## src/rtl/snitch_icache_data_ctrl_pkg.sv

```systemverilog
// rtl/snitch_icache_data_ctrl_pkg.sv - cache geometry type and helpers for the data array controller
package snitch_icache_data_ctrl_pkg;

    typedef struct packed {
        int unsigned SET_COUNT;
        int unsigned LINE_COUNT;
        int unsigned LINE_WIDTH;
    } config_t;

    localparam config_t DEFAULT_CFG = '{SET_COUNT: 2, LINE_COUNT: 128, LINE_WIDTH: 128};

    // Way index width; a direct-mapped cache still carries a 1-bit (ignored) way field.
    function automatic int unsigned clog2_min1(input int unsigned n);
        return (n > 1) ? $clog2(n) : 1;
    endfunction

endpackage

```

## src/rtl/snitch_icache_data_ctrl_fifo.sv

```systemverilog
// rtl/snitch_icache_data_ctrl_fifo.sv - 2-entry in-order response buffer
module snitch_icache_data_ctrl_fifo #(
    parameter int unsigned WIDTH = 8
) (
    input  logic             clk_i,
    input  logic             rst_ni,
    input  logic             push_i,
    input  logic [WIDTH-1:0] data_i,
    input  logic             pop_i,
    output logic [WIDTH-1:0] data_o,
    output logic [1:0]       count_o
);

    logic [WIDTH-1:0] mem [2];
    logic             wr_ptr;
    logic             rd_ptr;
    logic [1:0]       count;

    always_ff @(posedge clk_i or negedge rst_ni) begin
        if (!rst_ni) begin
            wr_ptr <= 1'b0;
            rd_ptr <= 1'b0;
            count  <= 2'd0;
        end else begin
            if (push_i) wr_ptr <= ~wr_ptr;
            if (pop_i)  rd_ptr <= ~rd_ptr;
            case ({push_i, pop_i})
                2'b10:   count <= count + 2'd1;
                2'b01:   count <= count - 2'd1;
                default: count <= count;
            endcase
        end
    end

    // Payload storage carries no reset; validity is tracked by count alone.
    always_ff @(posedge clk_i) begin
        if (push_i) mem[wr_ptr] <= data_i;
    end

    assign data_o  = mem[rd_ptr];
    assign count_o = count;

endmodule

```

## src/rtl/snitch_icache_data_ctrl.sv

```systemverilog
// rtl/snitch_icache_data_ctrl.sv - data array arbiter, SRAM driver and hit-line response path
module snitch_icache_data_ctrl
    import snitch_icache_data_ctrl_pkg::*;
#(
    parameter config_t     CFG         = DEFAULT_CFG,
    parameter int unsigned ID_WIDTH    = 1,
    parameter int unsigned SET_ALIGN   = clog2_min1(CFG.SET_COUNT),
    parameter int unsigned COUNT_ALIGN = $clog2(CFG.LINE_COUNT)
) (
    input  logic                                    clk_i,
    input  logic                                    rst_ni,
    input  logic                                    lookup_valid_i,
    output logic                                    lookup_ready_o,
    input  logic [COUNT_ALIGN-1:0]                  lookup_addr_i,
    input  logic [SET_ALIGN-1:0]                    lookup_way_i,
    input  logic [ID_WIDTH-1:0]                     lookup_id_i,
    output logic                                    rsp_valid_o,
    input  logic                                    rsp_ready_i,
    output logic [CFG.LINE_WIDTH-1:0]               rsp_data_o,
    output logic [ID_WIDTH-1:0]                     rsp_id_o,
    input  logic                                    write_valid_i,
    output logic                                    write_ready_o,
    input  logic [COUNT_ALIGN-1:0]                  write_addr_i,
    input  logic [SET_ALIGN-1:0]                    write_way_i,
    input  logic [CFG.LINE_WIDTH-1:0]               write_data_i,
    output logic [CFG.SET_COUNT-1:0]                ram_enable_o,
    output logic                                    ram_write_o,
    output logic [COUNT_ALIGN-1:0]                  ram_addr_o,
    output logic [CFG.SET_COUNT*CFG.LINE_WIDTH-1:0] ram_wdata_o,
    input  logic [CFG.SET_COUNT*CFG.LINE_WIDTH-1:0] ram_rdata_i
);

    localparam int unsigned SC = CFG.SET_COUNT;
    localparam int unsigned LW = CFG.LINE_WIDTH;

    typedef logic [LW-1:0] line_t;
    typedef struct packed {
        line_t               data;
        logic [ID_WIDTH-1:0] id;
    } rsp_t;

    logic [SET_ALIGN-1:0] lookup_way;
    logic [SET_ALIGN-1:0] write_way;
    logic                 read_fire;
    logic                 pop;
    logic                 credit_ok;
    logic [1:0]           count;
    logic [1:0]           outstanding;

    logic                 s1_valid;
    logic [SET_ALIGN-1:0] s1_way;
    logic [ID_WIDTH-1:0]  s1_id;

    line_t [SC-1:0]       rdata_ways;
    rsp_t                 push_entry;
    rsp_t                 head_entry;

    if (SC == 1) begin : gen_single_way
        assign lookup_way = '0;
        assign write_way  = '0;
    end else begin : gen_multi_way
        assign lookup_way = lookup_way_i;
        assign write_way  = write_way_i;
    end

    // A buffered entry is released this cycle if popped, so its slot can be re-credited immediately.
    assign outstanding    = count + {1'b0, s1_valid};
    assign pop            = rsp_valid_o && rsp_ready_i;
    assign credit_ok      = (outstanding < 2'd2) || pop;
    assign write_ready_o  = 1'b1;
    assign lookup_ready_o = !write_valid_i && credit_ok;
    assign read_fire      = lookup_valid_i && lookup_ready_o;

    always_comb begin
        ram_enable_o = '0;
        ram_write_o  = 1'b0;
        ram_addr_o   = '0;
        ram_wdata_o  = '0;
        if (write_valid_i) begin
            ram_enable_o = SC'(1) << write_way;
            ram_write_o  = 1'b1;
            ram_addr_o   = write_addr_i;
            ram_wdata_o  = {SC{write_data_i}};
        end else if (read_fire) begin
            ram_enable_o = SC'(1) << lookup_way;
            ram_addr_o   = lookup_addr_i;
        end
    end

    always_ff @(posedge clk_i or negedge rst_ni) begin
        if (!rst_ni) begin
            s1_valid <= 1'b0;
            s1_way   <= '0;
            s1_id    <= '0;
        end else begin
            s1_valid <= read_fire;
            if (read_fire) begin
                s1_way <= lookup_way;
                s1_id  <= lookup_id_i;
            end
        end
    end

    assign rdata_ways      = ram_rdata_i;
    assign push_entry.data = rdata_ways[s1_way];
    assign push_entry.id   = s1_id;

    snitch_icache_data_ctrl_fifo #(
        .WIDTH ($bits(rsp_t))
    ) i_rsp_fifo (
        .clk_i   (clk_i),
        .rst_ni  (rst_ni),
        .push_i  (s1_valid),
        .data_i  (push_entry),
        .pop_i   (pop),
        .data_o  (head_entry),
        .count_o (count)
    );

    assign rsp_valid_o = (count != 2'd0);
    assign rsp_data_o  = head_entry.data;
    assign rsp_id_o    = head_entry.id;

endmodule

```

## config.mk

```make
export PLATFORM = ihp-sg13g2
export DESIGN_NAME = snitch_icache_data_ctrl
export DESIGN_NICKNAME = d
export VERILOG_FILES = /design/src/rtl/snitch_icache_data_ctrl_pkg.sv /design/src/rtl/snitch_icache_data_ctrl_fifo.sv /design/src/rtl/snitch_icache_data_ctrl.sv
export SDC_FILE = /design/constraint.sdc
export NUM_CORES = 1
export LEC_CHECK = 0
export BUFFER_PORTS_ARGS = -buffer_cell sg13g2_buf_1
export CORE_MARGIN = 20
export CORE_UTILIZATION = 48
export CTS_CLUSTER_DIAMETER = 200
export CTS_CLUSTER_SIZE = 4
export DETAILED_ROUTE_END_ITERATION = 12
export GPL_TIMING_DRIVEN = 0
export PLACE_DENSITY_LB_ADDON = 0.1
export SLEW_MARGIN = 10
export SYNTH_ARGS = -nofsm -noshare
export SYNTH_HDL_FRONTEND = slang
export SYNTH_HIERARCHICAL = 1
export SYNTH_SLANG_ARGS = --single-unit
```

## constraint.sdc

```tcl
create_clock -name clk_i -period 1.4 [get_ports clk_i]
set_clock_uncertainty 0.2 [all_clocks]
set_input_delay 0.21 -clock clk_i [delete_from_list [all_inputs] [get_ports clk_i]]
set_output_delay 0.21 -clock clk_i [all_outputs]
set_load 0.005 [all_outputs]
```

==> impl_metrics.ini, run 1 <==
[outcome]
run_status = finished, violations left
violations = hold timing, fanout limit, setup timing

[logic_synthesis]
syn-instance-count = 1158
ys_warn_count = 4
seq_area_frac_synth_pct = 49.3
ys_types = 21
syn_avg_cell_area_sq_um = 22.8
syn_area_sq_um = 26400
synth-seq-cells = 265

[setup_path]
cp.arrival_ns = 1.32
worstReg2RegStart = s1_valid
startpoint = i_rsp_fifo/count_o[0]
critPathMaxFanout = 8
path_delay_family = buffers and inverters
crit_path_end_kind = output pin
path_class = register to output pin
cp_data_required_time_ns = 0.99
crit_buf_inv = 3
slowest_delay_ns = 0.18
slowest_stage = dfrbpq_2
cp-start-kind = register
crit_chain = nand2_2 > mux2_1 > nor3_2 > buf_8 > buf_16 > a21o_1 > buf_2

[detailed_routing]
drc_errors = 0
drtIter0Drc = 1178
wire_per_inst_um = 41.0
ant_nets = 0
dr.pass1.iters = 5
routed_wirelength_um = 109000
via_per_inst = 5.63
via_count = 15000

[placed_design]
dpl_cell_area_sq_um = 34500
post-dp-hpwl_um = 81600
dp_cells = 2285
place_congestion = 0.904
dpl_worst_slack_ns = -0.762
portBuffers = 801

[timing]
holdWs_ns = -0.0300
layout_min_cycle_time_ns = 1.73
timing.fmax_ghz = 0.580
fin_ws_ns = -0.325
worst_slew_pin_slew_ns = 0.277
relSlewSlack_pct = 89.0
fin_setup_tns_ns = -28.55
fin_crit_sh_pct = 123
drv_fanout = 1
setup_violations = 213
slew_viol_final = 0
hold_violations = 1
rsz0062_at_grt = true

[floorplanning]
taps = 0
io-pin-count = 804
initial_core_util_pct = 48.9
die-width_um = 274
dieArea_sq_um = 75200
coreArea_sq_um = 53900
chipHeight_um = 274
rows = 61

[global_routing]
grt_pass1_wl_um = 146000
overflow = 0
grt_pass1_vias = 15500
antenna_found_initial = 2
track_usage_pct = 18.1
grt_max_degree = 17

[min_path]
hold_start = write_valid_i
holdCritPathClass = input pin to register

[finish]
regArea_sq_um = 13000
design_area_sq_um = 46200
nets = 3058
fin_util_pct = 85.8
multi_input_area_sq_um = 11000
finalNonFillerCells = 2667
drive_gt1_share_pct = 16.7
fill_cells = 1531
area_growth_pct = 75.5

[clocking]
clock_sinks = 265
path_clk_slew_ns = 0.02
cts_made_buffers = 84
cts_max_path_buffers = 3
clock_latency_ns = 0.39
cts_tree = done
htree_levels = 4
root_buffer = buf_8

[power_and_ir_drop]
peakVddDrop_mv = 19.4
finalPower_mw = 46.3
p_per_area_nw_per_um2 = 1000
p_leak_nw = 1090

[job]
cap_violations = 0
-- final cells by class --
class                           count  share of cell area (%)
Multi-Input combinational cell    681                    23.8
Clock buffer                       97                    9.47
Tie cell                          259                    4.07
Clock inverter                      2                  0.0275
Inverter                            3                  0.0353
Antenna cell                        2                  0.0235
Timing Repair Buffer             1163                    28.3
Sequential cell                   265                    28.1
Buffer                            195                    6.11
-- cells in the mapped netlist --
library cell	count	area, sq um
mux2_1	518	9400
dfrbpq_1	265	13000
and2_1	136	1230
buf_1	132	958
buf_2	33	299
buf_8	17	401
buf_4	13	189
buf_16	12	544
a21o_1	9	114
inv_1	3	16.3
nor2_1	3	21.8
nor2b_1	3	27.2
xnor2_1	3	43.5
nand2_2	2	21.8
tiehi	2	14.5
xor2_1	2	29.0
a22oi_1	1	10.8
nand2_1	1	7.26
nor2b_2	1	12.7
nor3_2	1	16.3
or2_1	1	9.07
-- cell usage in the layout (no fill, tap or decap) --
cell type and n:
nor3_2 1, a22oi_1 1, buf_1 802, and2_1 98
nand2_2 2, tiehi 259, dfrbpq_2 4, nor2_2 1
dlygate4sd3_1 259, inv_1 4, buf_4 14, nand2_1 1
buf_16 149, mux2_2 4, buf_2 149, or2_1 1
mux2_1 514, xnor2_1 3, nor2b_2 1, a21o_1 9
nor2b_1 3, nor2_1 2, antennanp 2, inv_2 1
and2_2 38, buf_8 82, dfrbpq_1 261, xor2_1 2
-- where the power goes --
| group | internal, mW | total [mW] | switching (mW) |
|---|---|---|---|
| logic | 10.1 | 16.1 | 5.91 |
| clock network | 9.96 | 13.4 | 3.39 |
| registers | 15.5 | 16.9 | 1.39 |
-- worst reg2reg max path, stage delays in order, from the launching register on --
cell and delay (ns):
dfrbpq_2 0.18, buf_1 0.09, buf_8 0.08, buf_8 0.07, nor2b_2 0.12, buf_8 0.10
buf_16 0.08, buf_16 0.09, buf_16 0.09, buf_8 0.08, mux2_1 0.17
-- cell families (layout without fill, tap and decap cells) --
| group | after synthesis | after routing | share of synthesized area [%] |
|---|---|---|---|
| AND/OR/NAND/NOR | 148 | 148 | 5.12 |
| XOR/XNOR | 5 | 5 | 0.275 |
| multiplexers | 518 | 518 | 35.7 |
| flip-flops | 265 | 265 | 49.3 |
| AO/OA/AOI/OAI | 10 | 10 | 0.475 |
| other | 2 | 261 | 0.0551 |
| buffers and inverters | 210 | 1460 | 9.14 |
-- registers in the layout, indices dropped and copies added, names as in the netlist --
signal / flops
i_rsp_fifo/count_o: 2
i_rsp_fifo/mem: 258
i_rsp_fifo/rd_ptr: 1
i_rsp_fifo/wr_ptr: 1
s1_id: 1
s1_valid: 1
s1_way: 1
-- final timing paths --
check                                   endpoint  slack (ns)  cells past startpoint
min in group asynchronous               s1_valid        0.37                      2
max in group asynchronous  i_rsp_fifo/count_o[0]        0.60                      2
min reg2reg                i_rsp_fifo/mem[1][62]        0.11                      1
max reg2reg                i_rsp_fifo/mem[0][31]       -0.09                     10
max                                ram_addr_o[6]       -0.33                      7
min                                     s1_valid       -0.03                      4
-- routing by layer --
metal | GRT usage, % | vias up | wire length, um
Metal1 | - | 6884 | -
Metal2 | 40.6 | 7220 | 49800
Metal3 | 28.9 | 826 | 48100
Metal4 | 2.98 | 76 | 9160
Metal5 | 1.29 | - | 2230
-- what timing repair did --
action / CTS / global route
hold buffers: 259 / 2
gates resized for setup: 348 / 128
setup buffers: 21 / 14
hold endpoints to repair: 269 / 5
setup endpoints to repair: 589 / 449
pin swaps: 12 / 6
Note: power is estimated with default switching activity, not from simulation.
==> inputs of run 2 (changes only) <==
- CORE_ASPECT_RATIO: default -> 2
==> run 2 against run 1 <==
Net effect:
- the run still ends with hold timing, fanout limit, setup timing unresolved
- global-route usage down 0.44 points
- critical path depth unchanged
- maximum frequency increased by 5.6%
- via count fell by 1.1%
- utilization shrank 2.2 points
- die area grew 1.5%
- power is 0.49% lower
- flip-flop and latch count unchanged
- clock power barely moved
- sequential share of layout area up 0.86 points
- non-clock buffer count down 71
- cell count is 2.7% lower
- highest routed layer unchanged
==> impl_metrics.ini, run 2 (same netlist as run 1, synthesis figures left out) <==
[timing]
holdWs_ns = -0.000663
fin_setup_tns_ns = -12.91
worst_slew_pin_slew_ns = 0.259
setup_violations = 146
timing.fmax_ghz = 0.612
layout_min_cycle_time_ns = 1.63
slew_viol_final = 0
drv_fanout = 1
rsz0062_at_grt = true
hold_violations = 1
relSlewSlack_pct = 89.7
fin_crit_sh_pct = 117
fin_ws_ns = -0.233

[global_routing]
grt_pass1_vias = 15100
overflow = 0
antenna_found_initial = 3
grt_max_degree = 17
track_usage_pct = 17.7
grt_pass1_wl_um = 140000

[setup_path]
rr_worst_depth = 10
path_depth = 7
crit_buf_inv = 3
path_delay_family = buffers and inverters
cp.arrival_ns = 1.22
slowest_delay_ns = 0.20
path_class = register to output pin
crit_chain = nor2b_1 > mux2_2 > nor3_2 > buf_8 > buf_16 > a21o_1 > buf_2
cp_data_required_time_ns = 0.99
crit_path_end_kind = output pin
slowest_stage = dfrbpq_2
cp-start-kind = register
critPathMaxFanout = 8

[placed_design]
place_congestion = 0.941
portBuffers = 801
dp_cells = 2286
post-dp-hpwl_um = 82200
dpl_worst_slack_ns = -0.752
dpl_cell_area_sq_um = 34500

[floorplanning]
chipHeight_um = 371
die-width_um = 206
dieArea_sq_um = 76400
taps = 0
initial_core_util_pct = 49.1
io-pin-count = 804
coreArea_sq_um = 53700
rows = 86

[clocking]
clock_latency_ns = 0.31
root_buffer = buf_16
cts_made_buffers = 84
path_clk_slew_ns = 0.02
cts_tree = done
cts_max_path_buffers = 3
clock_sinks = 265
htree_levels = 4

[min_path]
min_path_cells = 4
holdCritPathClass = input pin to register

[finish]
top_register = i_rsp_fifo/mem
design_area_sq_um = 44900
finalNonFillerCells = 2596
drive_gt1_share_pct = 17.3
final_cell_mix = 805 x buf_1, 511 x mux2_1, 261 x dfrbpq_1, 259 x tiehi, 183 x dlygate4sd3_1
area_growth_pct = 70.2
largest_reg_flops = 258
fill_cells = 1662
nets = 2987
final_common_cell = buf_1

[detailed_routing]
via_per_inst = 5.71
drc_errors = 0
via_count = 14800
wire_per_inst_um = 41.2
dr.pass1.iters = 5
ant_nets = 0
drtIter0Drc = 998
routed_wirelength_um = 107000

[job]
cap_violations = 0

[outcome]
run_status = finished, violations left
violations = hold timing, fanout limit, setup timing

[power_and_ir_drop]
seqPwrFrac_pct = 36.6
switching_share_pct = 23.2
p_leak_nw = 1110
p_comb_share_pct = 34.2
p_per_area_nw_per_um2 = 1030
peakVddDrop_mv = 11.1
power_frac_clock_pct = 29.2
finalPower_mw = 46.0
switchingPower_mw = 10.7
p_int_mw = 35.4
-- run 2: through the flow --
step	util [%]	hold slack, ns
floorplan	-	0.0771
global placement	63.4	0.0981
detailed placement	64.3	0.101
CTS	81.9	-0.00176
global route	83.6	-0.0219
finish	83.6	-0.000663
-- run 2: final timing paths --
| check | from | endpoint | slack [ns] |
|---|---|---|---|
| max reg2reg | s1_valid | i_rsp_fifo/mem[0][116] | -0.05 |
| min reg2reg | i_rsp_fifo/count_o[1] | i_rsp_fifo/count_o[1] | 0.10 |
| min in group asynchronous | rst_ni | s1_valid | 0.08 |
| max in group asynchronous | rst_ni | s1_id | 0.88 |
| min | write_valid_i | s1_valid | -0.0007 |
| max | i_rsp_fifo/count_o[1] | ram_addr_o[6] | -0.23 |
-- run 2: power by group through the flow --
stage                     Combinational, mW  Clock, mW  Sequential, mW
after floorplan                        7.43          0            16.3
after global placement                 11.2          0            16.6
after detailed placement               11.7          0            16.8
after CTS                              14.7       13.4            16.8
after global routing                   16.5       13.8            17.1
final                                  15.7       13.4            16.8
-- run 2: cell type report --
| class | count | area [sq um] | area share (%) |
|---|---|---|---|
| tie cells | 259 | 1880 | 4.19 |
| clock buffers | 97 | 4400 | 9.81 |
| diodes | 2 | 10.9 | 0.0243 |
| flip-flops and latches | 265 | 13000 | 29.0 |
| clock inverters | 2 | 12.7 | 0.0283 |
| plain buffers | 197 | 2770 | 6.18 |
| repair buffers | 1090 | 11700 | 26.2 |
| multi-input cells | 681 | 11000 | 24.6 |
| inverters | 3 | 16.3 | 0.0364 |
-- run 2: tightest hold or removal path: stages --
cell	delay [ns]
buf_8	0.06
nor3_2	0.05
buf_8	0.08
buf_8	0.07
-- run 2: metal layers --
metal	share of wire [%]	GRT usage, %	wire, um	vias up
Metal1	-	-	-	6747
Metal2	49	42.0	52000	7221
Metal3	40	25.1	42800	776
Metal4	11	5.86	11300	90
Metal5	0.84	0.175	904	-
-- run 2: timing repair --
item / CTS / global route
setup endpoints to repair: 574 / 376
setup buffers: 27 / 17
pin swaps: 12 / 15
endpoints found under the hold margin: 166 / 10
resized for setup: 353 / 121
hold buffers: 173 / 10
